### config.mk
export PLATFORM = ihp-sg13g2
export DESIGN_NAME = flow_ctrl
export DESIGN_NICKNAME = d
export VERILOG_FILES = /design/src/rtl/flow_ctrl.sv
export SDC_FILE = /design/constraint.sdc
export NUM_CORES = 1
export LEC_CHECK = 0
export ABC_CLOCK_PERIOD_IN_PS = 2520
export BUFFER_PORTS_ARGS = -buffer_cell sg13g2_buf_2
export CORE_ASPECT_RATIO = 1.75
export CORE_MARGIN = 17
export CORE_UTILIZATION = 50
export CTS_CLUSTER_DIAMETER = 60
export DETAILED_ROUTE_END_ITERATION = 10
export GPL_TIMING_DRIVEN = 0
export PLACE_DENSITY = 0.77
export SLEW_MARGIN = 20
export SYNTH_ARGS = -nofsm -noshare
export SYNTH_HDL_FRONTEND = slang
export SYNTH_SLANG_ARGS = --single-unit
### constraint.sdc
create_clock -name clk -period 2.52 [get_ports clk]
set_input_delay 0.504 -clock clk [delete_from_list [all_inputs] [get_ports clk]]
set_output_delay 0.504 -clock clk [all_outputs]
set_load 0.005 [all_outputs]
### src/rtl/flow_ctrl.sv
// flow_ctrl: program-counter and status-register flow control unit.
// Executes one jump / status / trap op per cycle with a RUN/TRAP state machine.
module flow_ctrl (
    input  logic        clk,
    input  logic        rst,
    input  logic        op_valid,
    output logic        op_ready,
    input  logic [2:0]  op_code,
    input  logic [19:0] op_target,
    input  logic [3:0]  op_imm,
    input  logic        alu_flag_we,
    input  logic        alu_zero,
    input  logic        alu_sign,
    input  logic        alu_carry,
    input  logic        trap_ack,
    output logic [19:0] pc,
    output logic [4:0]  sr,
    output logic [19:0] epc,
    output logic        redirect
);

    typedef enum logic {
        ST_RUN  = 1'b0,
        ST_TRAP = 1'b1
    } state_t;

    localparam logic [2:0] OP_TRAP  = 3'd0;
    localparam logic [2:0] OP_NOP   = 3'd1;
    localparam logic [2:0] OP_JMP   = 3'd2;
    localparam logic [2:0] OP_JZ    = 3'd3;
    localparam logic [2:0] OP_JS    = 3'd4;
    localparam logic [2:0] OP_JZS   = 3'd5;
    localparam logic [2:0] OP_LDSR  = 3'd6;
    localparam logic [2:0] OP_XORSR = 3'd7;

    localparam int SR_ZERO  = 0;
    localparam int SR_SIGN  = 1;
    localparam int SR_MODE  = 3;
    localparam int SR_TRAP  = 4;

    localparam logic [4:0] SR_RESET = 5'b01000;

    state_t      state_q, state_d;
    logic [19:0] pc_q, pc_d;
    logic [19:0] epc_q, epc_d;
    logic [4:0]  sr_q, sr_d;
    logic        redirect_q, redirect_d;

    logic        accept;
    logic        is_jump;
    logic        jump_taken;
    logic [19:0] jump_target;
    logic [19:0] pc_inc;

    // State register for the RUN/TRAP machine.
    always_ff @(posedge clk or posedge rst) begin
        if (rst) begin
            state_q <= ST_RUN;
        end else begin
            state_q <= state_d;
        end
    end

    // Next state: a TRAP op enters TRAP, trap_ack returns to RUN.
    always_comb begin
        state_d = state_q;
        unique case (state_q)
            ST_RUN: begin
                if (accept && (op_code == OP_TRAP)) begin
                    state_d = ST_TRAP;
                end
            end
            ST_TRAP: begin
                if (trap_ack) begin
                    state_d = ST_RUN;
                end
            end
            default: state_d = ST_RUN;
        endcase
    end

    // Handshake output: ops are only taken while running.
    always_comb begin
        op_ready = 1'b0;
        unique case (state_q)
            ST_RUN:  op_ready = 1'b1;
            ST_TRAP: op_ready = 1'b0;
            default: op_ready = 1'b0;
        endcase
    end

    assign accept = op_valid && op_ready;
    assign pc_inc = pc_q + 20'd1;

    // Jump decode: conditions look at the flags held before this edge.
    always_comb begin
        is_jump    = 1'b0;
        jump_taken = 1'b0;
        unique case (op_code)
            OP_JMP: begin
                is_jump    = 1'b1;
                jump_taken = 1'b1;
            end
            OP_JZ: begin
                is_jump    = 1'b1;
                jump_taken = sr_q[SR_ZERO];
            end
            OP_JS: begin
                is_jump    = 1'b1;
                jump_taken = sr_q[SR_SIGN];
            end
            OP_JZS: begin
                is_jump    = 1'b1;
                jump_taken = sr_q[SR_ZERO] | sr_q[SR_SIGN];
            end
            default: begin
                is_jump    = 1'b0;
                jump_taken = 1'b0;
            end
        endcase
        if (sr_q[SR_MODE]) begin
            jump_target = op_target;
        end else begin
            jump_target = {10'b0, op_target[9:0]};
        end
    end

    // Datapath next values for pc, epc, sr and the redirect pulse.
    always_comb begin
        pc_d       = pc_q;
        epc_d      = epc_q;
        sr_d       = sr_q;
        redirect_d = 1'b0;
        if (state_q == ST_RUN) begin
            // ALU flags first so a status op below overrides them.
            if (alu_flag_we) begin
                sr_d[2:0] = {alu_carry, alu_sign, alu_zero};
            end
            if (accept) begin
                if (op_code == OP_TRAP) begin
                    epc_d          = pc_inc;
                    sr_d[SR_TRAP]  = 1'b1;
                end else if (op_code == OP_LDSR) begin
                    sr_d[3:0] = op_imm;
                    pc_d      = pc_inc;
                end else if (op_code == OP_XORSR) begin
                    sr_d[3:0] = sr_q[3:0] ^ op_imm;
                    pc_d      = pc_inc;
                end else if (is_jump && jump_taken) begin
                    pc_d       = jump_target;
                    redirect_d = 1'b1;
                end else begin
                    pc_d = pc_inc;
                end
            end
        end else if (trap_ack) begin
            pc_d          = epc_q;
            sr_d[SR_TRAP] = 1'b0;
            redirect_d    = 1'b1;
        end
    end

    // Architectural registers; reset restores full-word mode.
    always_ff @(posedge clk or posedge rst) begin
        if (rst) begin
            pc_q       <= 20'd0;
            epc_q      <= 20'd0;
            sr_q       <= SR_RESET;
            redirect_q <= 1'b0;
        end else begin
            pc_q       <= pc_d;
            epc_q      <= epc_d;
            sr_q       <= sr_d;
            redirect_q <= redirect_d;
        end
    end

    assign pc       = pc_q;
    assign epc      = epc_q;
    assign sr       = sr_q;
    assign redirect = redirect_q;

endmodule

==> impl_metrics.ini, run 1 <==
[sta]
rsz0062_at_grt = false
final_hold_viol_count = 0
fmax_mhz = 477.6
drv_slew = 0
final-setup-viol-count = 0
setup_tns_ns = 0
min_period_ns = 2.094
worst_pin_slew_ns = 0.4361
fin_crit_sh = 0.8309
slew-limit-headroom = 0.8261
finClkSkew_ns = 0.005230
drv_fanout = 0

[power_and_ir_drop]
seqPwrFrac = 0.614
ir_drop_v = 0.004264
combPwrFrac = 0.266
power.switching_w = 0.0006425
power_frac_clock = 0.120
p_leak_nw = 232.1
cell_internal_pwr_w = 0.001829
swShare = 0.2600
power.density_mw_per_mm2 = 420.3

[route]
ant_nets = 0
first_pass_iters = 4
routed_wl_um = 11310
via_count = 2584
drc = 0
avgViaCountPerCell = 6.287
top_layer = Metal4
wl_metal4_um = 484
routed-wl-metal3_um = 4665
drt-metal2-wl_um = 6161
wl_per_cell_um = 27.52
drtIter0Drc = 192

[synth]
yosysUniqueCellTypes = 30
synth_seq_area_share = 0.4769
syn-cell-area_mm2 = 0.004828
yosys_warnings = 1
ys_top_cells_by_area = dfrbpq_1 48%, o21ai_1 7.7%, nand2_1 4.7%
syn-num-nets = 330
yosysMostFrequentCell = dfrbpq_1
syn_inst = 295
synth_top_cell_by_area = dfrbpq_1
ys_ff_latch = 47
synth_top_area_frac = 0.4769
avgSynthCellArea_um2 = 16.37
synth_common_cells = 47 x dfrbpq_1, 41 x o21ai_1, 31 x nand2_1
synth_ff_type = dfrbpq_1

[floorplan]
die-area_mm2 = 0.01776
io_pins = 82
die_x_um = 108.3
design.core.area_mm2 = 0.009221
nWellTaps = 0
row_count = 33
die_y_um = 164.0
start_util = 0.5236

[global_routing]
grt_max_degree = 9
grt_overflow = 0
grt_pass1_vias = 2591
grt_pass1_wl_um = 17570
antenna_found_initial = 0
grt_usage = 0.09049

[setup_path]
path_max_fanout = 8
crit_type = input pin to flop
worstSetupEndpointType = flop
cp.arrival_ns = 2.20
worstPathRequired_ns = 2.62
start_kind = input pin

[final_layout]
final_nets = 447
antennaDiodeCount = 0
fillCellCount = 521
multiInputGateArea_mm2 = 0.002253
stdcell_count = 411
seq_area_mm2 = 0.002302
synthToLayoutAreaGrowth_pct = 21.80
drive_gt1_frac = 0.2506

[clock_network]
tritoncts = done
cts.repair.resized = 0
cts-htree-levels = 3
cts_hold_buf = 0
cts_made_buffers = 9
postCtsSetupBuffers = 0
clk_pin_slew_ns = 0.05
clock-root-buffer = buf_4
clkLatencyLatePin_ns = 0.24
clock-sinks = 47
cts_max_path_buffers = 2

[place]
dp_cells = 401
dp_hpwl_um = 9101
routabilityCongestion = 0.5465
io_buffers = 81

[outcome]
status = complete, no violations

[job]
drv_cap = 0

[worst_hold_path]
hp-class = flop to flop
==> worst max-delay path, cell delays in order <==
cell      delay [ns]
buf_2           0.06
buf_2           0.08
buf_1           0.14
nor3_1          0.20
nand2b_1        0.24
and2_1          0.14
buf_4           0.10
buf_1           0.18
buf_4           0.16
buf_1           0.20
a221oi_1        0.14
o21ai_1         0.07
==> cell type report <==
type / instances / area share
sequential: 47 / 0.3915
timing repair buffer: 106 / 0.1558
clock inverter: 1 / 0.0009256
multi-input combinational: 217 / 0.3832
inverter: 12 / 0.01111
clock buffer: 9 / 0.02222
buffer: 19 / 0.03517
==> per-layer routing <==
| layer | track usage | vias up |
|---|---|---|
| Metal2 | 0.2532 | 1163 |
| Metal3 | 0.1261 | 104 |
| Metal1 | - | 1317 |
| Metal4 | 0.002782 | 0 |
| Metal5 | 0 | - |
==> flip-flops by register name, indices dropped and copies added (netlist names) <==
signal / flops
epc: 20
pc: 20
sr: 5
redirect: 1
state_q: 1
==> metrics by stage <==
step | power [W] | setup slack (ns) | hold WS, ns | area (um2) | util
after global routing | 0.002611 | 0.2843 | 0.3118 | 5880 | 0.6377
after detailed placement | 0.002194 | 0.1775 | 0.2840 | 5744 | 0.6230
after floorplan | 0.001854 | 0.9870 | 0.2736 | 4828 | -
final | 0.002471 | 0.4261 | 0.2960 | 5880 | 0.6377
after CTS | 0.002486 | 0.4226 | 0.2985 | 5880 | 0.6377
after global placement | 0.002158 | 0.5872 | 0.2833 | 5563 | 0.6033
==> logic make-up after synthesis <==
| logic type | count (synthesis) | share of synthesized area |
|---|---|---|
| buf+inv | 31 | 0.05637 |
| xor+xnor | 19 | 0.05712 |
| mux | 8 | 0.03007 |
| simple gates | 112 | 0.2168 |
| compound gates | 78 | 0.1627 |
| flops | 47 | 0.4769 |
==> path summary, 6_finish.rpt <==
kind / start / end / slack (ns) / cells past startpoint
setup / recovery: op_code[0] / pc[10] / 0.43 / 12
hold / removal: sr[4] / sr[4] / 0.30 / 2
setup reg to reg: state_q / pc[10] / 0.78 / 10
hold reg to reg: sr[4] / sr[4] / 0.30 / 2
max in group asynchronous: rst / epc[3] / 1.57 / 4
min in group asynchronous: rst / sr[3] / 0.62 / 3
==> power groups by stage <==
stage	combinational, W	sequential [W]	clock [W]
2_1_floorplan	0.000360	0.00149	0
3_3_place_gp	0.000634	0.00152	0
3_5_place_dp	0.000664	0.00153	0
4_1_cts	0.000668	0.00152	0.000302
5_1_grt	0.000732	0.00155	0.000333
6_report	0.000657	0.00152	0.000298
==> layout by cell type, fill, tap and decap left out, types with 4 or more instances in the layout <==
| cell | instances |
|---|---|
| a21oi_1 | 18 |
| a221oi_1 | 11 |
| a22oi_1 | 6 |
| and2_1 | 5 |
| and3_1 | 15 |
| buf_1 | 34 |
| buf_2 | 85 |
| buf_4 | 13 |
| dfrbpq_1 | 47 |
| inv_1 | 13 |
| mux2_1 | 8 |
| nand2_1 | 31 |
| nand2b_1 | 9 |
| nand3_1 | 8 |
| nand4_1 | 9 |
| nor2_1 | 14 |
| nor2b_1 | 4 |
| nor3_1 | 7 |
| o21ai_1 | 41 |
| xnor2_1 | 9 |
| xor2_1 | 10 |
(Power assumes the default switching activity.)
==> run 2, diff against run 1 <==
Settings changed: ABC_CLOCK_PERIOD_IN_PS 2520 to 1900, CORE_UTILIZATION 50 to 48, PLACE_DENSITY 0.77 to 0.78.
Clock period 2.52 ns to 1.9 ns, I/O delays scaled along.
==> run 2 against run 1 <==
  * Clock power rose by 33%
  * Setup slack got worse by 0.31 ns
  * Clock skew grew 0.00059 ns
  * Sequential power grew 32%
  * Count of clock-buffer cells in the layout unchanged
  * Critical path type is now flop to flop
  * First-iteration DRC count increased by 68%
  * Final cell count increased by 0.24%
  * Wire length is 5.1% higher
  * Utilization shrank 2.9 points
==> impl_metrics.ini, run 2 (synthesis results as in run 1) <==
[final_layout]
final_nets = 448
drive_gt1_frac = 0.2524
layout_common_cells = 85 x buf_2, 47 x dfrbpq_1, 41 x o21ai_1
antennaDiodeCount = 0
synthToLayoutAreaGrowth_pct = 22.10
fin_area_mm2 = 0.005895
stdcell_count = 412
mostFrequentLayoutCell = buf_2

[setup_path]
crit_buf_inv = 2
r2r_cells = 8
worstSetupEndpointType = flop
crit_cells = 8
setup.worst_path.end = pc[18]
start_kind = flop
timing.rr.start = pc[0]
worstPathCellList = buf_8 > buf_1 > nand4_1 > nor4_2 > nand3_1 > or3_1 > a221oi_1 > a21o_1
cp.arrival_ns = 1.91
reg2reg_slack_ns = 0.11
worstSetupStartpoint = pc[0]
slowest_stage = nor4_2
reg2reg_to = pc[18]
worstPathRequired_ns = 2.02
max_stage_delay_ns = 0.28
crit_family = simple AND/OR/NAND/NOR gates
path_max_fanout = 8
crit_type = flop to flop

[sta]
finClkSkew_ns = 0.005820
drv_fanout = 0
slew-limit-headroom = 0.8273
rsz0062_at_grt = false
worst_pin_slew_ns = 0.4331
setup_tns_ns = 0
fin_crit_sh = 0.9404
fmax_mhz = 559.7
setup_slack_ns = 0.1132
final-setup-viol-count = 0
final_hold_viol_count = 0
drv_slew = 0
min_period_ns = 1.787

[clock_network]
cts-htree-levels = 3
cts_hold_buf = 0
cts_max_path_buffers = 2
cts_made_buffers = 9
clock-root-buffer = buf_4
clkLatencyLatePin_ns = 0.24
clock-sinks = 47
tritoncts = done
clk_pin_slew_ns = 0.05

[worst_hold_path]
hp-class = flop to flop
whs_path_depth = 2

[route]
wl_per_cell_um = 28.86
first_pass_iters = 4
avgViaCountPerCell = 6.483
drc = 0
ant_nets = 0
via_count = 2671
drtIter0Drc = 322
routed_wl_um = 11890

[floorplan]
die_y_um = 166.7
die_x_um = 109.8
start_util = 0.4985
nWellTaps = 0
die-area_mm2 = 0.01830
design.core.area_mm2 = 0.009685
row_count = 34
io_pins = 82

[outcome]
status = complete, no violations

[power_and_ir_drop]
power.density_mw_per_mm2 = 558.2
ir_drop_v = 0.006323
p_leak_nw = 267.1

[place]
io_buffers = 81
place_area_mm2 = 0.005744
dp_cells = 401
routabilityCongestion = 0.5253
pre_cts_slack_ns = -0.3160
dp_hpwl_um = 9605

[job]
drv_cap = 0

[global_routing]
antenna_found_initial = 0
grt_max_degree = 9
grt_pass1_vias = 2600
grt_usage = 0.09245
grt_pass1_wl_um = 18500
grt_overflow = 0
==> run 2: worst min path at each step <==
stage                     endpoint  startpoint  slack (ns)
after floorplan              sr[4]       sr[4]        0.27
after global placement       sr[4]       sr[4]        0.28
after detailed placement   epc[12]     epc[12]        0.29
after CTS                    sr[3]   op_imm[3]        0.29
after global routing         sr[3]   op_imm[3]        0.28
final                      epc[12]     epc[12]        0.30
==> run 2: metal layers <==
layer | wire length (um) | global-route usage
Metal2 | 6550 | 0.2675
Metal3 | 4536 | 0.1182
Metal4 | 804 | 0.003884
Metal5 | 0 | 0
==> run 2: area by class of cell <==
class / instances / area [um2]
multi-input combinational: 217 / 2261
clock inverter: 1 / 5.443
fill: 533 / 3790
sequential: 47 / 2302
inverter: 12 / 65.32
clock buffer: 9 / 130.6
timing repair buffer: 107 / 923.5
buffer: 19 / 206.8
==> run 2: worst register-to-register path: stages, from the launching register on <==
cell and delay (ns):
dfrbpq_1 0.21, buf_8 0.09, buf_1 0.16, nand4_1 0.27, nor4_2 0.28, nand3_1 0.23, or3_1 0.18, a221oi_1 0.16
a21o_1 0.10
==> run 2: per-stage QoR <==
stage            util  hold slack [ns]  total power (W)
6_report       0.6087           0.2969         0.003290
5_1_grt        0.6087           0.2758         0.003470
2_1_floorplan       -           0.2736         0.002458
3_3_place_gp   0.5744           0.2843         0.002863
3_5_place_dp   0.5931           0.2914         0.002918
4_1_cts        0.6079           0.2862         0.003312
==> run 2: timing repair <==
| action | 4_1_cts | 5_1_grt |
|---|---|---|
| endpoints found under the setup margin | 7 | 6 |
| gates resized for setup | 0 | 1 |
| setup buffers | 1 | 0 |
==> run 2: power breakdown <==
group	switching (W)	total, W	internal (W)
logic	0.000415	0.000884	0.000469
registers	0.000230	0.00201	0.00178
clock network	0.000219	0.000395	0.000176
